## config.mk

```make
export PLATFORM = asap7
export DESIGN_NAME = data_mem_arbiter
export DESIGN_NICKNAME = d
export VERILOG_FILES = /design/src/rtl/data_mem_arbiter.sv
export SDC_FILE = /design/constraint.sdc
export NUM_CORES = 1
export LEC_CHECK = 0
export ABC_AREA = 1
export BUFFER_PORTS_ARGS = -buffer_cell BUFx2_ASAP7_75t_R
export CAP_MARGIN = 20
export CELL_PAD_IN_SITES_DETAIL_PLACEMENT = 0
export CELL_PAD_IN_SITES_GLOBAL_PLACEMENT = 1
export CORE_ASPECT_RATIO = 0.8
export CORE_UTILIZATION = 35
export CORNER = TC
export DETAILED_ROUTE_END_ITERATION = 10
export HOLD_SLACK_MARGIN = 15.0
export PLACE_DENSITY_LB_ADDON = 0.08
export SKIP_CTS_REPAIR_TIMING = 1
export SYNTH_ARGS = -nofsm -noshare
export SYNTH_HDL_FRONTEND = slang
export SYNTH_SLANG_ARGS = --single-unit
```

## constraint.sdc

```tcl
# times in ps, capacitances in fF
create_clock -name Clk -period 380 [get_ports Clk]
set_clock_uncertainty 10 [all_clocks]
set_input_delay 76 -clock Clk [delete_from_list [all_inputs] [get_ports Clk]]
set_output_delay 76 -clock Clk [all_outputs]
set_load 2 [all_outputs]
```

## src/rtl/data_mem_arbiter.sv

```systemverilog
// Two-port round-robin arbiter in front of a single-ported data memory.
// Each access takes IDLE -> ACCESS -> DONE; every output is registered.
module data_mem_arbiter #(
  parameter int unsigned DEPTH  = 32,
  parameter int unsigned DATA_W = 32
) (
  input  logic                  Clk,
  input  logic                  reset,
  input  logic [1:0]            req,
  input  logic [1:0]            we,
  input  logic [2*DATA_W-1:0]   addr,
  input  logic [2*DATA_W-1:0]   wdata,
  output logic [1:0]            gnt,
  output logic [1:0]            rvalid,
  output logic [DATA_W-1:0]     rdata,
  output logic                  err,
  output logic                  busy,
  output logic [DATA_W-1:0]     mem_addr,
  output logic [DATA_W-1:0]     mem_wdata,
  output logic                  mem_read,
  output logic                  mem_write,
  input  logic [DATA_W-1:0]     mem_rdata
);

  typedef enum logic [1:0] {StIdle, StAccess, StDone} state_e;

  state_e              state_q, state_d;
  logic                last_q, last_d;
  logic                win_q, win_d;
  logic                we_q, we_d;
  logic                oor_q, oor_d;
  logic [1:0]          gnt_q, gnt_d;
  logic [1:0]          rvalid_q, rvalid_d;
  logic [DATA_W-1:0]   rdata_q, rdata_d;
  logic                err_q, err_d;
  logic                busy_q, busy_d;
  logic [DATA_W-1:0]   mem_addr_q, mem_addr_d;
  logic [DATA_W-1:0]   mem_wdata_q, mem_wdata_d;
  logic                mem_read_q, mem_read_d;
  logic                mem_write_q, mem_write_d;

  logic                win;
  logic                sel_we;
  logic [DATA_W-1:0]   sel_addr;
  logic [DATA_W-1:0]   sel_wdata;
  logic                sel_inr;

  // With both ports requesting, the one not served last wins.
  always_comb begin
    win       = (req == 2'b11) ? ~last_q : req[1];
    sel_we    = win ? we[1] : we[0];
    sel_addr  = win ? addr[2*DATA_W-1:DATA_W] : addr[DATA_W-1:0];
    sel_wdata = win ? wdata[2*DATA_W-1:DATA_W] : wdata[DATA_W-1:0];
    sel_inr   = sel_addr < DATA_W'(DEPTH);
  end

  always_comb begin
    state_d     = state_q;
    last_d      = last_q;
    win_d       = win_q;
    we_d        = we_q;
    oor_d       = oor_q;
    gnt_d       = 2'b00;
    rvalid_d    = 2'b00;
    err_d       = 1'b0;
    rdata_d     = rdata_q;
    mem_addr_d  = mem_addr_q;
    mem_wdata_d = mem_wdata_q;
    mem_read_d  = 1'b0;
    mem_write_d = 1'b0;
    unique case (state_q)
      StIdle: begin
        if (|req) begin
          state_d     = StAccess;
          last_d      = win;
          win_d       = win;
          we_d        = sel_we;
          oor_d       = ~sel_inr;
          gnt_d       = win ? 2'b10 : 2'b01;
          mem_addr_d  = sel_addr;
          mem_wdata_d = sel_wdata;
          mem_read_d  = sel_inr & ~sel_we;
          mem_write_d = sel_inr & sel_we;
        end
      end
      StAccess: begin
        state_d  = StDone;
        rvalid_d = win_q ? 2'b10 : 2'b01;
        err_d    = oor_q;
        // Memory presents read data on the negedge of the strobe cycle.
        if (oor_q) begin
          rdata_d = '0;
        end else if (!we_q) begin
          rdata_d = mem_rdata;
        end
      end
      StDone: begin
        state_d = StIdle;
      end
      default: begin
        state_d = StIdle;
      end
    endcase
    busy_d = (state_d != StIdle);
  end

  always_ff @(posedge Clk) begin
    if (reset) begin
      state_q     <= StIdle;
      last_q      <= 1'b1;
      win_q       <= 1'b0;
      we_q        <= 1'b0;
      oor_q       <= 1'b0;
      gnt_q       <= 2'b00;
      rvalid_q    <= 2'b00;
      rdata_q     <= '0;
      err_q       <= 1'b0;
      busy_q      <= 1'b0;
      mem_addr_q  <= '0;
      mem_wdata_q <= '0;
      mem_read_q  <= 1'b0;
      mem_write_q <= 1'b0;
    end else begin
      state_q     <= state_d;
      last_q      <= last_d;
      win_q       <= win_d;
      we_q        <= we_d;
      oor_q       <= oor_d;
      gnt_q       <= gnt_d;
      rvalid_q    <= rvalid_d;
      rdata_q     <= rdata_d;
      err_q       <= err_d;
      busy_q      <= busy_d;
      mem_addr_q  <= mem_addr_d;
      mem_wdata_q <= mem_wdata_d;
      mem_read_q  <= mem_read_d;
      mem_write_q <= mem_write_d;
    end
  end

  assign gnt       = gnt_q;
  assign rvalid    = rvalid_q;
  assign rdata     = rdata_q;
  assign err       = err_q;
  assign busy      = busy_q;
  assign mem_addr  = mem_addr_q;
  assign mem_wdata = mem_wdata_q;
  assign mem_read  = mem_read_q;
  assign mem_write = mem_write_q;

endmodule
```

* Word level (Yosys, flattened, before mapping)
Index checks and enable logic that the tools add are counted.
** Word-level totals
- Flip-flop bits (word level) :: 110
- Input port bits :: 166
- Output and inout bits :: 104
- Logic and storage cells :: 43
** Operators by class
- Order comparisons :: 1
- Eq/ne operators :: 3
- Muxes and demuxes :: 10
- Bitwise operators :: 8
- Reductions and logical operators :: 7
** Operators with widths (number)
- $mux 32 :: 4
- $lt 32x6->1 const B :: 1
- $mux 2 :: 3
- $not 1->1 :: 6
- $pmux 2 s2 :: 1
- $reduce_and 2->1 :: 2
- $reduce_or 2->1 :: 2
- $reduce_or 3->1 :: 1
- $and 1x1->1 :: 2
- $eq 2x1->1 const B :: 1
- $eq 2x2->1 const B :: 1
- $logic_not 2->1 :: 1
- $mux 1 :: 2
- $ne 2x1->1 const B :: 1
- $reduce_bool 2->1 :: 1

* Depth between registers and ports, before layout
- Depth after elaboration :: 5
- Mapped depth :: 11
- Depth with buffers taken out :: 10

* Worst setup path after synthesis
Ideal clock, no wire load.
- Path type :: input port to flip-flop
- From :: in req[0]
- To :: reg mem_read_q, in the netlist mem_read
- Library setup time :: 14.6 ps
- Arrival time :: 279.6 ps
- Data required time :: 355.4 ps
- Setup slack :: 75.8 ps
- Cell stages on the path :: 10
- Path buffers :: 1
- Path through :: INVx2 -> OAI21x1 -> BUFx3 -> NAND2x1 -> NAND2x1 -> NAND2x1 -> NOR2x1 -> NAND3x1 -> NOR2x1 -> AND2x4
** On the way
- Longest elaborated chain between the ends :: 5
- Elaborated cells between the ends (all ways) :: 10
- Classes of those cells :: order compare: 1; eq/ne: 1; mux: 3; bitwise: 3; reduce/logical: 2
** Ends and longest elaborated chain
- from (decl) :: RTL line 9 : input logic [1:0] req,
- $eq 2x2->1 :: RTL line 50 : win = (req == 2'b11) ? ~last_q : req[1];
- $mux 1 :: RTL line 50
- $mux 32 / $mux 1 (equally long branches) :: RTL line 52, 51
- $lt 32x6->1 / $not 1->1 (equally long branches) :: RTL line 54, 82
- $and 1x1->1 :: RTL line 82 : mem_read_d = sel_inr & ~sel_we;
- to (signal assigned) :: RTL line 136 : mem_read_q <= mem_read_d;
- to (decl) :: RTL line 39 : logic mem_read_q, mem_read_d;
Several ways; a longest one is shown, not always the timed one.
A chain may end at the register's enable or synchronous reset.

* Final worst setup path
- From :: reg last_q
- To :: reg mem_write_q, in the netlist mem_write
** On the way
- Longest elaborated chain between the ends :: 5
- Elaborated cells between the ends (all ways) :: 6
- Classes of those cells :: order compare: 1; mux: 3; bitwise: 2
** Ends and longest elaborated chain
- from (decl) :: RTL line 28 : logic last_q, last_d;
- from (signal assigned) :: RTL line 125 : last_q <= last_d;
- $not 1->1 (*) :: RTL line 50
- $mux 1 (*) :: RTL line 50
- $mux 32 :: RTL line 52 : sel_addr = win ? addr[2*DATA_W-1:DATA_W] : addr[DATA_W-1:0];
- $lt 32x6->1 :: RTL line 54 : sel_inr = sel_addr < DATA_W'(DEPTH);
- $and 1x1->1 (*) :: RTL line 83 : mem_write_d = sel_inr & sel_we;
- to (signal assigned) :: RTL line 137 : mem_write_q <= mem_write_d;
- to (decl) :: RTL line 40 : logic mem_write_q, mem_write_d;
Every way passes the cells marked *; elsewhere a longest branch is shown, timed or not.

==> impl_metrics.toml <==
[routing]
drt_wl_total_mm = 1.91
wl_m4_um = 205
ant_nets = 0
wl_per_cell_um = 1.95
viasPerCell = 6.23
first_iter_violations = 123
first_pass_iters = 4
drt-m2-wl_um = 726
vias = 6108
wl_m3_um = 806
post-route-drc-count = 0

[yosys]
ys_ff_latch = 110
syn_area_per_cell_um2 = 0.121
syn_nets = 751
postSynthCellCount = 585
netlist_area_um2 = 70.8
synth_warnings = 1
ys_types = 21
yosysSeqAreaShare_pct = 45.3

[grt]
grt_pass1_wl_mm = 2.85
grtUsagem4_pct = 4.50
grt_util_all_layers_pct = 8.46
gr-usage-m3_pct = 15.1
grt_max_degree = 41
grt_pass1_vias = 5783
grt-busiest-layer = "M2"
grt.m2_usage_pct = 18.0
grt.overflow.total = 0

[floorplan]
initial_core_util_pct = 36.0
die_h_um = 14.7
dieWidth_um = 17.9
coreArea_um2 = 197
pin_count = 270
die-area_um2 = 263
fp-row-count = 46

[sta]
fmax_ghz = 3.34
min_period_ps = 299
finalHoldViolations = 0
setup_violations = 0
fin_crit_sh_pct = 78.8
slew_headroom_pct = 63.6
rsz0062_at_grt = "false"
tns_ps = 0
tightest_slew_ps = 116
slew_viol_final = 0

[cts]
clk_pin_slew_ps = 32
clock_sinks = 110
numCtsBuffers = 9
clock_latency_ps = 67
cts_tree = "built"
h-tree-depth = 3
cts_root_buffer = "BUFx4"
cts_buffer_depth = 2

[layout]
fillers = 1113
area_delta_synth_final_pct = 37.3
nets = 1049
finalCoreUtilization_pct = 49.4
drive_gt1_share_pct = 43.5
insertedDiodeCount = 0

[worst_hold_path]
hold_start = "addr[38]"
hold_path_depth = 3
holdPathEnd = "mem_addr[6]"
hp-class = "in2reg"

[worst_setup_path]
start_kind = "flip-flop"
reg2reg_depth = 9
critPathCaptureType = "flip-flop"
cp.required_ps = 438
rr_startpoint = "last_q"
critical_path_class = "reg2reg"
arrival_ps = 357
r2r_slack_ps = 81
crit_fanout = 40
r2r-end = "mem_write"

[power_and_ir_drop]
pwr_density_cell_nw_per_um2 = 8610
p_total_uw = 836
vdd_drop_max_uv = 4010
p_leak_nw = 84.0

[job]
drv_cap = 0

[placed_design]
io_buffer_count = 269
gp_congestion = 0.542
hpwl_mm = 1.48

[run_status]
status = "finished clean"
-- per-layer routing --
| metal | share of wire, % | vias up |
|---|---|---|
| M1 | - | 2498 |
| M2 | 38 | 3043 |
| M3 | 42 | 405 |
| M4 | 11 | 162 |
| M5 | 9.0 | 0 |
| M6 | 0 | 0 |
| M7 | 0 | - |
-- synthesized netlist by cell type --
master | instances | area (µm²)
AND2x2 | 7 | 0.612
AND2x4 | 2 | 0.292
AND3x1 | 2 | 0.175
AO21x1 | 72 | 6.30
AO221x1 | 1 | 0.146
AO22x1 | 12 | 1.57
AO32x1 | 47 | 5.48
AOI21x1 | 3 | 0.350
BUFx2 | 35 | 2.55
BUFx3 | 2 | 0.175
BUFx6f | 1 | 0.146
DFFHQNx1 | 110 | 32.1
INVx1 | 142 | 6.21
INVx2 | 1 | 0.0583
NAND2x1 | 85 | 7.44
NAND2x2 | 3 | 0.437
NAND3x1 | 2 | 0.321
NOR2x1 | 16 | 1.40
OA211x2 | 32 | 3.73
OAI21x1 | 6 | 0.700
OAI22x1 | 4 | 0.583
-- layout by cell type (no fill, tap or decap), types with 6 or more instances in the layout --
cell type / Yosys / routed
AO21x1: 72 / 72
NOR2x1: 16 / 16
NAND2x1: 85 / 85
AND2x2: 7 / 7
OAI21x1: 6 / 6
DFFHQNx1: 110 / 110
AO22x1: 12 / 12
INVx1: 142 / 142
AO32x1: 47 / 47
BUFx3: 2 / 7
BUFx4: 0 / 9
OA211x2: 32 / 32
BUFx2: 35 / 311
BUFx6f: 1 / 6
-- sequential cells by signal, summed over array words and instances, names as in the netlist --
register / count
mem_addr: 32
last_q: 1
win_q: 1
state_q: 2
mem_read: 1
err: 1
rvalid: 2
we_q: 1
rdata: 32
mem_wdata: 32
busy: 1
mem_write: 1
oor_q: 1
gnt: 2
-- critical path: stages (launching register included) --
cell and delay (ps):
DFFHQNx1 70, OAI21x1 19, BUFx10 36, NAND2x1 27, OAI21x1 20, NAND2x1 21
NOR2x1 15, NAND3x1 21, NOR2x1 23, AND2x4 23
-- how the worst max path moves through the flow --
stage                      endpoint  startpoint  slack (ps)  cells past startpoint
after floorplan            mem_read      req[0]          76                     10
final                     mem_write      last_q          81                      9
after global placement    mem_write      req[0]          56                     11
after CTS                 mem_write      last_q          84                     11
after global routing      mem_write      last_q          72                      9
after detailed placement  mem_write      req[0]          50                     11
-- kinds of logic after synthesis --
family                 Yosys count  synth area share [%]
AO/OA/AOI/OAI                  177                  26.7
flip-flops                     110                  45.3
buffers and inverters          181                  12.9
AND/OR/NAND/NOR                117                  15.1
-- power breakdown --
group | internal, mW | total, mW | switching (mW)
sequential | 0.391 | 0.402 | 0.0105
combinational | 0.111 | 0.231 | 0.120
clock | 0.0854 | 0.203 | 0.118
-- through the flow --
step	hold WS (ps)	area, µm²	setup slack [ps]	cells
CTS	10.5	94.1	84.2	938
global route	17.9	97.1	72.4	980
global placement	43.1	91.9	56.1	922
floorplan	41.2	70.8	75.8	585
detailed placement	42.8	91.9	49.8	922
finish	21.9	97.1	80.7	980
-- final cells by class --
type / count / area, µm² / area share [%]
inverter: 143 / 6.27 / 6.45
clock inverter: 4 / 0.612 / 0.630
sequential: 110 / 32.1 / 33.0
clock buffer: 12 / 1.59 / 1.64
timing repair buffer: 325 / 24.4 / 25.1
tap: 92 / 2.68 / 2.76
multi-input combinational: 294 / 29.5 / 30.4
Note: power is estimated with default switching activity, not from simulation.
